==> src/rtl/serial_arbiter_pkg.sv <==
// Shared types and default sizing for the two-requester serial arbiter.
package serial_arbiter_pkg;

    typedef enum logic [1:0] {
        StIdle,
        StShift,
        StDone
    } state_t;

    typedef logic req_id_t;

    localparam int unsigned DefaultWordBits  = 8;
    localparam int unsigned DefaultQueueDepth = 8;
    localparam int unsigned DefaultTimeout   = 64;

endpackage

==> src/rtl/serial_arbiter_rr_arbiter2.sv <==
// Two-way round-robin priority: on a tie the requester not served last wins.
module rr_arbiter2
    import serial_arbiter_pkg::*;
(
    input  logic [1:0] req,
    input  req_id_t    last,
    output logic [1:0] grant
);

    always_comb begin
        grant = req;
        if (req == 2'b11) begin
            grant = (last == 1'b1) ? 2'b01 : 2'b10;
        end
    end

endmodule

==> src/rtl/serial_arbiter.sv <==
// Grants one of two serial requesters a whole word and forwards its strobed bits
// to a deserializer with one cycle of latency, aborting on a strobe timeout.
module serial_arbiter
    import serial_arbiter_pkg::*;
#(
    parameter int unsigned WORD_BITS   = DefaultWordBits,
    parameter int unsigned QUEUE_DEPTH = DefaultQueueDepth,
    parameter int unsigned TIMEOUT     = DefaultTimeout
) (
    input  logic       clock,
    input  logic       reset,
    input  logic [1:0] req_in,
    input  logic [1:0] bit_in,
    input  logic [1:0] wr_in,
    input  logic       status_in,
    input  logic [3:0] len_in,
    output logic [1:0] grant_out,
    output logic       data_out,
    output logic       write_out,
    output logic       done_out,
    output logic       timeout_out
);

    localparam int unsigned CntW  = $clog2(WORD_BITS + 1);
    localparam int unsigned IdleW = $clog2(TIMEOUT + 1);

    state_t            state_q;
    req_id_t           last_q;
    req_id_t           win_q;
    logic [CntW-1:0]   cnt_q;
    logic [IdleW-1:0]  idle_q;
    logic [1:0]        rr_grant;
    logic              start;
    logic              strobe;
    logic              sbit;

    rr_arbiter2 u_rr (
        .req   (req_in),
        .last  (last_q),
        .grant (rr_grant)
    );

    always_comb begin
        start  = (req_in != 2'b00) && status_in && (32'(len_in) < QUEUE_DEPTH);
        strobe = wr_in[win_q];
        sbit   = bit_in[win_q];
    end

    always_ff @(posedge clock) begin
        if (reset) begin
            state_q     <= StIdle;
            last_q      <= 1'b1;
            win_q       <= 1'b0;
            cnt_q       <= '0;
            idle_q      <= '0;
            grant_out   <= 2'b00;
            data_out    <= 1'b0;
            write_out   <= 1'b0;
            done_out    <= 1'b0;
            timeout_out <= 1'b0;
        end else begin
            data_out    <= 1'b0;
            write_out   <= 1'b0;
            done_out    <= 1'b0;
            timeout_out <= 1'b0;
            unique case (state_q)
                StIdle: begin
                    if (start) begin
                        state_q   <= StShift;
                        grant_out <= rr_grant;
                        win_q     <= rr_grant[1];
                        cnt_q     <= '0;
                        idle_q    <= '0;
                    end
                end
                StShift: begin
                    // A strobe wins over an expiring timeout in the same cycle.
                    if (strobe) begin
                        data_out  <= sbit;
                        write_out <= 1'b1;
                        idle_q    <= '0;
                        if (cnt_q == CntW'(WORD_BITS - 1)) begin
                            state_q  <= StDone;
                            done_out <= 1'b1;
                            cnt_q    <= '0;
                        end else begin
                            cnt_q <= cnt_q + CntW'(1);
                        end
                    end else if (idle_q == IdleW'(TIMEOUT - 1)) begin
                        state_q     <= StIdle;
                        timeout_out <= 1'b1;
                        grant_out   <= 2'b00;
                        last_q      <= win_q;
                        cnt_q       <= '0;
                        idle_q      <= '0;
                    end else begin
                        idle_q <= idle_q + IdleW'(1);
                    end
                end
                StDone: begin
                    state_q   <= StIdle;
                    grant_out <= 2'b00;
                    last_q    <= win_q;
                end
                default: begin
                    state_q <= StIdle;
                end
            endcase
        end
    end

endmodule

==> config.mk <==
export PLATFORM = ihp-sg13g2
export DESIGN_NAME = serial_arbiter
export DESIGN_NICKNAME = d
export VERILOG_FILES = /design/src/rtl/serial_arbiter_pkg.sv /design/src/rtl/serial_arbiter_rr_arbiter2.sv /design/src/rtl/serial_arbiter.sv
export SDC_FILE = /design/constraint.sdc
export NUM_CORES = 1
export LEC_CHECK = 0
export BUFFER_PORTS_ARGS = -buffer_cell sg13g2_buf_2
export CELL_PAD_IN_SITES_DETAIL_PLACEMENT = 1
export CELL_PAD_IN_SITES_GLOBAL_PLACEMENT = 2
export CORE_ASPECT_RATIO = 1.25
export CORE_UTILIZATION = 36
export DETAILED_ROUTE_END_ITERATION = 12
export HOLD_SLACK_MARGIN = 0.1
export PLACE_DENSITY = 0.84
export SYNTH_ARGS = -nofsm -noshare
export SYNTH_HDL_FRONTEND = slang
export SYNTH_HIERARCHICAL = 1
export SYNTH_SLANG_ARGS = --single-unit
export TNS_END_PERCENT = 1
==> constraint.sdc <==
create_clock -name clock -period 1.4 [get_ports clock]
set_input_delay 0.28 -clock clock [delete_from_list [all_inputs] [get_ports clock]]
set_output_delay 0.28 -clock clock [all_outputs]
set_load 0.1 [all_outputs]
==> results of run 1 <==
cells in the mapped netlist (4+ instances only):
cell	number	area share (%)
sg13g2_a21oi_1	10	4.6
sg13g2_a221oi_1	5	3.7
sg13g2_and2_1	6	2.7
sg13g2_dfrbpq_1	21	52
sg13g2_inv_1	6	1.6
sg13g2_mux2_1	4	3.7
sg13g2_nand2_1	8	2.9
sg13g2_nand2b_1	6	2.7
sg13g2_nor2_1	16	5.9
sg13g2_nor2b_1	7	3.2
sg13g2_nor3_1	5	2.3
sg13g2_o21ai_1	5	2.3
stage by stage:
stage | cell area [um^2] | power (uW) | instances
3_5_place_dp | 2290 | 915 | 160
4_1_cts | 2380 | 1190 | 168
2_1_floorplan | 2130 | 889 | 142
5_1_grt | 2380 | 1220 | 169
3_3_place_gp | 2290 | 913 | 160
6_report | 2380 | 1180 | 169
final cells by class:
class                      count  area (um^2)
inverter                       6         32.7
fill                         388         2840
clock inverter                 3         16.3
tie                           21          152
timing repair buffer          22          189
sequential                    21         1030
multi-input combinational     91          893
clock buffer                   5         72.6
critical path, cell delays in order (launching register included):
cell and delay [ns]:
sg13g2_dfrbpq_1 0.23, sg13g2_and4_2 0.21, sg13g2_nand4_1 0.23, sg13g2_a221oi_1 0.20, sg13g2_buf_2 0.13, sg13g2_mux2_1 0.09, sg13g2_nor2_1 0.03
how the worst max path moves through the flow:
stage | start | to | slack [ns]
CTS | idle_q[2] | cnt_q[0] | 0.07
global placement | idle_q[2] | cnt_q[0] | 0.12
global route | idle_q[2] | cnt_q[0] | 0.04
finish | idle_q[0] | cnt_q[0] | 0.15
floorplan | idle_q[2] | last_q | 0.23
detailed placement | idle_q[2] | cnt_q[0] | 0.09
sequential cells by signal, indices dropped and copies added (netlist names):
name	flops
state_q	2
data_out	1
cnt_q	4
timeout_out	1
done_out	1
write_out	1
last_q	1
idle_q	7
win_q	1
grant_out	2
layer usage:
metal,GRT usage (%),vias to the layer above,share of wire (%)
Metal1,-,510,-
Metal2,11.6,386,59
Metal3,6.15,2,40
Metal4,0,0,0.80
Metal5,0,-,0
kinds of logic (layout without fill, tap and decap cells):
| group | Yosys count | in the layout | synth area share (%) |
|---|---|---|---|
| flip-flops | 21 | 21 | 51.9 |
| AO/OA/AOI/OAI | 24 | 24 | 13.0 |
| other | 1 | 21 | 0.366 |
| buffers and inverters | 9 | 36 | 2.74 |
| AND/OR/NAND/NOR | 63 | 63 | 28.4 |
| multiplexers | 4 | 4 | 3.66 |
power by group:
| group | internal (uW) | total, uW | switching (uW) |
|---|---|---|---|
| logic | 32.3 | 85.6 | 53.3 |
| registers | 816 | 821 | 5.06 |
| clock network | 138 | 272 | 134 |
| total | 986 | 1180 | 192 |
repair_timing:
item | in CTS | in global routing
endpoints found under the setup margin | 0 | 3
endpoints found under the hold margin | 0 | 0
setup buffers | 0 | 1
==> impl_metrics.json, run 1 <==
{
  "post_cts_resize_count": 0,
  "synth_flop_cell": "sg13g2_dfrbpq_1",
  "post_route_wl_mm": 3.37,
  "drt-wirelength-per-cell_um": 20.0,
  "finalSetupTns_ns": 0,
  "total_number_of_clock_tree_sinks": 21,
  "ff2ff_path_depth": 6,
  "slew_headroom_pct": 91.1,
  "critical_path.startpoint_type": "register",
  "fp.coreArea_um2": 5220,
  "holdBufCountCts": 0,
  "arrival_ns": 1.32,
  "cts.clk_slew.worst_paths_ns": 0.05,
  "fmaxAchievable_mhz": 799,
  "post_route_ant_nets": 0,
  "post_route_cells_drive_above_1_share_pct": 13.6,
  "metal2_layer_wirelength_in_the_final_routing_mm": 2.00,
  "run_status": "completed",
  "min_path_type": "reg -> reg",
  "max_cap_viol_count": 0,
  "r2r_start": "idle_q[0]",
  "worst-path-max-fanout": 6,
  "grt_antenna_before_repair": 0,
  "reported_leakage_power_uw": 0.167,
  "hold_path_origin": "cnt_q[3]",
  "place.gp.congestion": 0.477,
  "synth_to_layout_area_growth_pct": 20.2,
  "timing_worst_slew_pin_value_ns": 0.224,
  "global_route.usage.total_pct": 4.23,
  "cp_data_required_time_ns": 1.47,
  "vdd_ir_drop_max_mv": 2.57,
  "fin_crit_ns": 1.25,
  "fin_hold_ws_ns": 0.282,
  "dr_iter_0_viols": 40,
  "r2r_slack_ns": 0.15,
  "setup_repair_after_global_routing_missed_its_margin": "no",
  "initial_core_util_pct": 38.0,
  "tapCellCount": 0,
  "synth.yosys.seq_area_share_pct": 51.9,
  "metal3_wirelength_mm": 1.34,
  "max-clock-path-buffers": 2,
  "slew_violations": 0,
  "skew_ns": 0.00654,
  "synth_cell_type_count": 25,
  "mappedNetlistArea_um2": 1980,
  "fanout_violations": 0,
  "drtPass1Iterations": 2,
  "num_antenna_cells": 0,
  "tritoncts.num_buffers": 5,
  "grt_start_max_net_pins": 9,
  "die_width_um": 101,
  "io-pin-count": 19,
  "grt.overflow.total": 0,
  "layout_common_cells": "sg13g2_dfrbpq_1 (21), sg13g2_tiehi (21), sg13g2_nor2_1 (16), sg13g2_buf_2 (16), sg13g2_a21oi_1 (10)",
  "hold_path_end": "cnt_q[3]",
  "ctsRootBufferMaster": "sg13g2_buf_4",
  "route.vias.total": 898,
  "worst-setup-path-type": "reg -> reg",
  "powerDensity_nw_per_um2": 494,
  "finalNetCount": 181,
  "drt_drc_violations_left": 0,
  "clkLatencyLatePin_ns": 0.19,
  "tritoncts_clock_tree": "done",
  "syn_area_per_cell_um2": 16.3,
  "min_path_cells": 2,
  "viasPerCell": 5.31,
  "grt_pass1_vias": 928,
  "metal4_wirelength_um": 27,
  "h-tree-depth": 2,
  "setup-violations-final": 0,
  "die_area_um2": 12000,
  "synth_warnings": 4,
  "die_height_um": 118,
  "synthesis.instances": 122,
  "hpwlAfterDp_mm": 2.62,
  "grt_first_pass_wirelength_mm": 5.57,
  "utilization_pct": 45.7,
  "placementRows": 21,
  "synth-seq-cells": 21,
  "regToRegEndpoint": "cnt_q[0]",
  "final-hold-violation-count": 0,
  "placement_stage_worst_setup_slack_ns": 0.0886,
  "period_share_pct": 89.4,
  "setup_ws_ns": 0.149,
  "endpoint_kind": "register",
  "buffer_ports.inserted": 15
}
Power figures use the tool's default switching activity.
==> run 2: changes to the inputs <==
--- a/config.mk
+++ b/config.mk
@@ -5,7 +5,7 @@
 export SDC_FILE = /design/constraint.sdc
 export NUM_CORES = 1
 export LEC_CHECK = 0
-export BUFFER_PORTS_ARGS = -buffer_cell sg13g2_buf_2
+export BUFFER_PORTS_ARGS = -buffer_cell sg13g2_buf_4
 export CELL_PAD_IN_SITES_DETAIL_PLACEMENT = 1
 export CELL_PAD_IN_SITES_GLOBAL_PLACEMENT = 2
 export CORE_ASPECT_RATIO = 1.25
==> run 2 against run 1 <==
Wire length grew 9.4%; utilization up 1.4 points; cell area up 3.0%; via count is 3.6% higher; die area stayed put; clock skew shrank 0.0014 ns; sequential share of layout area is 1.3 points lower; count of clock-buffer cells in the layout unchanged; non-clock buffer count down 1; critical path type unchanged; largest cell class unchanged; largest power group unchanged.
==> impl_metrics.json, run 2 (synthesized netlist as in run 1, its figures left out) <==
{
  "run_status": "completed",
  "hold_path_origin": "cnt_q[3]",
  "drtPass1Iterations": 4,
  "tapCellCount": 0,
  "metal4_wirelength_um": 57,
  "total_number_of_clock_tree_sinks": 21,
  "fin_crit_ns": 1.27,
  "crit_buf_inv": 0,
  "min_path_cells": 2,
  "setup-violations-final": 0,
  "slew_headroom_pct": 88.1,
  "biggestRegsByFlops": "idle_q x7, cnt_q x4",
  "top_register": "idle_q",
  "critical_path.startpoint_type": "register",
  "hpwlAfterDp_mm": 2.92,
  "drt-wirelength-per-cell_um": 22.0,
  "metal3_wirelength_mm": 1.40,
  "grt.overflow.total": 0,
  "setup_repair_after_global_routing_missed_its_margin": "no",
  "worst-path-max-fanout": 5,
  "hold_path_end": "cnt_q[3]",
  "reported_leakage_power_uw": 0.164,
  "critPathTopFamily": "simple AND/OR/NAND/NOR gates",
  "fmaxAchievable_mhz": 789,
  "fanout_violations": 0,
  "post_route_wl_mm": 3.69,
  "die_height_um": 118,
  "route.vias.total": 930,
  "r2r_slack_ns": 0.13,
  "post_route_cells_drive_above_1_share_pct": 13.1,
  "fp.coreArea_um2": 5220,
  "cts.clk_slew.worst_paths_ns": 0.04,
  "io-pin-count": 19,
  "period_share_pct": 90.5,
  "placementRows": 21,
  "synth_to_layout_area_growth_pct": 23.9,
  "final-hold-violation-count": 0,
  "min_path_type": "reg -> reg",
  "worst-setup-path-type": "reg -> reg",
  "endpoint_kind": "register",
  "stdcell_count": 168,
  "powerDensity_nw_per_um2": 487,
  "timing_worst_slew_pin_value_ns": 0.297,
  "layout_common_cells": "sg13g2_dfrbpq_1 (21), sg13g2_tiehi (21), sg13g2_buf_4 (20), sg13g2_nor2_1 (16), sg13g2_a21oi_1 (10)",
  "buffer_ports.inserted": 15,
  "initial_core_util_pct": 38.0,
  "grt_first_pass_wirelength_mm": 6.19,
  "slew_violations": 0,
  "num-fill-cells": 383,
  "place.gp.congestion": 0.475,
  "finalSetupTns_ns": 0,
  "max_cap_viol_count": 0,
  "grt_antenna_before_repair": 0,
  "worstPathCellList": "and4_2 -> nand4_1 -> a221oi_1 -> mux2_1 -> nor2_1",
  "die_area_um2": 12000,
  "drt_drc_violations_left": 0,
  "timing.critical_path.slowest_cell_delay_ns": 0.32,
  "tritoncts_clock_tree": "done",
  "fin_hold_ws_ns": 0.283,
  "ff2ff_path_depth": 5,
  "viasPerCell": 5.54,
  "dr_iter_0_viols": 50,
  "die_width_um": 101,
  "num_antenna_cells": 0,
  "finalNetCount": 180,
  "tritoncts.num_buffers": 5,
  "vdd_ir_drop_max_mv": 1.97,
  "grt_pass1_vias": 1016,
  "numPlacedInstances": 160,
  "metal2_layer_wirelength_in_the_final_routing_mm": 2.23,
  "global_route.usage.total_pct": 4.76,
  "skew_ns": 0.00511,
  "h-tree-depth": 2,
  "ctsRootBufferMaster": "sg13g2_buf_4",
  "clkLatencyLatePin_ns": 0.19,
  "regToRegEndpoint": "cnt_q[0]",
  "cp_data_required_time_ns": 1.47,
  "r2r_start": "idle_q[2]",
  "max-clock-path-buffers": 2,
  "arrival_ns": 1.34,
  "max_ffs_per_register": 7,
  "grt_start_max_net_pins": 9,
  "slowest_cell_on_crit_path": "sg13g2_a221oi_1",
  "utilization_pct": 47.1,
  "holdBufCountCts": 0,
  "post_route_ant_nets": 0
}
==> run 2: area by class of cell <==
type,instances,area (um^2),area share (%)
timing repair buffer,21,261,10.6
clock inverter,3,16.3,0.665
tie,21,152,6.20
sequential,21,1030,41.9
inverter,6,32.7,1.33
multi-input combinational,91,893,36.3
clock buffer,5,72.6,2.95
==> run 2: what timing repair did <==
action / in CTS / in global routing
setup endpoints to repair: 0 / 1
resized for setup: 0 / 0
setup buffers: 0 / 0
==> run 2: per-layer routing <==
layer | global-route usage, % | vias up | part of all wire [%]
Metal5 | 0 | - | 0
Metal4 | 0 | 0 | 1.5
Metal3 | 6.54 | 6 | 38
Metal2 | 13.6 | 417 | 60
Metal1 | - | 507 | -
==> run 2: how the worst max path moves through the flow <==
stage,from,end,slack [ns],cells after the start
floorplan,idle_q[2],last_q,0.23,5
global placement,idle_q[2],cnt_q[0],0.16,5
detailed placement,idle_q[2],cnt_q[0],0.12,5
CTS,idle_q[2],cnt_q[0],0.1,5
global route,idle_q[2],cnt_q[0],0.01,5
finish,idle_q[2],cnt_q[0],0.13,5
==> run 2: worst min-delay path, stage by stage (launching register included) <==
cell	delay, ns
sg13g2_dfrbpq_1	0.18
sg13g2_nand2b_1	0.04
sg13g2_a21oi_1	0.03
==> run 2: power by group <==
group          switching [uW]  total, uW  internal (uW)
registers                5.19        821            815
logic                    54.1       91.9           37.7
clock network             145        283            138
total                     204       1200            991
==> run 2: per-stage QoR <==
stage / instance area, um^2 / total power (uW) / worst slack (ns)
after floorplan: 2130 / 889 / 0.232
after detailed placement: 2370 / 923 / 0.124
final: 2460 / 1200 / 0.133
after CTS: 2460 / 1210 / 0.0997
after global routing: 2460 / 1240 / 0.0107
after global placement: 2370 / 921 / 0.158
==> run 3: changes to the inputs <==
--- a/config.mk
+++ b/config.mk
@@ -7,12 +7,12 @@
 export LEC_CHECK = 0
 export BUFFER_PORTS_ARGS = -buffer_cell sg13g2_buf_4
 export CELL_PAD_IN_SITES_DETAIL_PLACEMENT = 1
-export CELL_PAD_IN_SITES_GLOBAL_PLACEMENT = 2
-export CORE_ASPECT_RATIO = 1.25
-export CORE_UTILIZATION = 36
+export CELL_PAD_IN_SITES_GLOBAL_PLACEMENT = 1
+export CORE_UTILIZATION = 45
+export CTS_BUF_LIST = sg13g2_buf_4 sg13g2_buf_8
 export DETAILED_ROUTE_END_ITERATION = 12
 export HOLD_SLACK_MARGIN = 0.1
-export PLACE_DENSITY = 0.84
+export PLACE_DENSITY = 0.87
 export SYNTH_ARGS = -nofsm -noshare
 export SYNTH_HDL_FRONTEND = slang
 export SYNTH_HIERARCHICAL = 1
==> run 3 against run 2 <==
Clock power decreased by 3%; maximum frequency about the same; combinational power is 0.8% higher; flip-flop and latch count unchanged; count of clock-buffer cells in the layout is the same; register-to-register slack about the same; critical endpoint unchanged; largest cell class unchanged.
==> impl_metrics.json, run 3 (synthesized netlist as in run 1, its figures left out) <==
{
  "run_status": "completed",
  "cts.clk_slew.worst_paths_ns": 0.05,
  "clkLatencyLatePin_ns": 0.19,
  "numPlacedInstances": 159,
  "placementRows": 17,
  "viasPerCell": 5.67,
  "tapCellCount": 0,
  "fanout_violations": 0,
  "die_area_um2": 10300,
  "grt_antenna_before_repair": 0,
  "tritoncts_clock_tree": "done",
  "post_route_cells_drive_above_1_share_pct": 13.7,
  "max_cap_viol_count": 0,
  "global_route.usage.total_pct": 5.85,
  "worst-path-max-fanout": 5,
  "period_share_pct": 90.5,
  "reported_leakage_power_uw": 0.103,
  "layout_common_cells": "sg13g2_buf_4 (21), sg13g2_dfrbpq_1 (21), sg13g2_tiehi (21), sg13g2_nor2_1 (16), sg13g2_a21oi_1 (10)",
  "max-clock-path-buffers": 2,
  "worst-setup-path-type": "reg -> reg",
  "post_route_wl_mm": 4.00,
  "fin_crit_ns": 1.27,
  "synth_to_layout_area_growth_pct": 24.2,
  "slew_headroom_pct": 91.2,
  "initial_core_util_pct": 46.9,
  "top_register": "idle_q",
  "drtPass1Iterations": 4,
  "fmaxAchievable_mhz": 790,
  "drt-wirelength-per-cell_um": 23.8,
  "fin_area_um2": 2460,
  "total_number_of_clock_tree_sinks": 21,
  "setup_repair_after_global_routing_missed_its_margin": "no",
  "slew_violations": 0,
  "critical_path.startpoint_type": "register",
  "setup-violations-final": 0,
  "final-hold-violation-count": 0,
  "route.vias.total": 953,
  "detailed_place.area_um2": 2360,
  "arrival_ns": 1.34,
  "die_height_um": 101,
  "h-tree-depth": 2,
  "ctsRootBufferMaster": "sg13g2_buf_4",
  "finalNetCount": 180,
  "endpoint_kind": "register",
  "io-pin-count": 19,
  "grt_first_pass_wirelength_mm": 6.36,
  "hpwlAfterDp_mm": 3.13,
  "num_antenna_cells": 0,
  "die_width_um": 101,
  "dr_iter_0_viols": 86,
  "tritoncts.num_buffers": 5,
  "skew_ns": 0.00503,
  "grt.overflow.total": 0,
  "vdd_ir_drop_max_mv": 3.25,
  "cp_data_required_time_ns": 1.47,
  "drt_drc_violations_left": 0,
  "grt_start_max_net_pins": 9,
  "biggestRegsByFlops": "idle_q x7, cnt_q x4",
  "setup_ws_ns": 0.134,
  "buffer_ports.inserted": 15,
  "place.gp.congestion": 0.541,
  "fp.coreArea_um2": 4230,
  "min_path_type": "in -> reg",
  "timing_worst_slew_pin_value_ns": 0.221,
  "grt_pass1_vias": 1009,
  "finalSetupTns_ns": 0,
  "stdcell_count": 168,
  "post_route_ant_nets": 0,
  "placement_stage_worst_setup_slack_ns": 0.0713,
  "max_ffs_per_register": 7,
  "powerDensity_nw_per_um2": 483,
  "post_cts_resize_count": 0
}
## run 3: what timing repair did
item / in CTS / in global routing
endpoints found under the setup margin: 0 / 3
setup buffers: 0 / 1
hold buffers: 0 / 0
## run 3: per-stage QoR
stage | power, uW | hold slack (ns) | utilization (%)
floorplan | 889 | 0.254 | -
global placement | 918 | 0.265 | 55.9
detailed placement | 923 | 0.277 | 55.9
CTS | 1190 | 0.244 | 58.0
global route | 1230 | 0.242 | 58.3
finish | 1190 | 0.247 | 58.3
## run 3: path summary, 6_finish.rpt
check | from | to | slack (ns) | cells after the start
setup / recovery | idle_q[2] | cnt_q[0] | 0.13 | 6
hold / removal | reset | idle_q[1] | 0.25 | 2
setup reg to reg | idle_q[2] | cnt_q[0] | 0.13 | 6
hold reg to reg | cnt_q[3] | cnt_q[3] | 0.29 | 2
## run 3: layout make-up
cell class / count / area [um^2]
multi-input combinational: 91 / 893
timing repair buffer: 21 / 269
sequential: 21 / 1030
tie: 21 / 152
clock inverter: 3 / 16.3
inverter: 6 / 32.7
fill: 293 / 1760
clock buffer: 5 / 72.6
## run 3: power breakdown
part | switching [uW] | internal [uW] | total (uW)
registers | 6.05 | 816 | 822
clock network | 137 | 138 | 275
logic | 55.2 | 37.4 | 92.6
total | 198 | 991 | 1190
## run 3: layer usage
| layer | wire (um) | track usage [%] |
|---|---|---|
| Metal3 | 1470 | 7.57 |
| Metal5 | 0 | 0 |
| Metal2 | 2450 | 17.1 |
| Metal4 | 74 | 0.0939 |
## run 3: critical path: stages (launching register included)
cell	delay (ns)
sg13g2_dfrbpq_1	0.24
sg13g2_and4_2	0.23
sg13g2_nand4_1	0.13
sg13g2_buf_4	0.12
sg13g2_a221oi_1	0.23
sg13g2_mux2_1	0.15
sg13g2_nor2_1	0.04
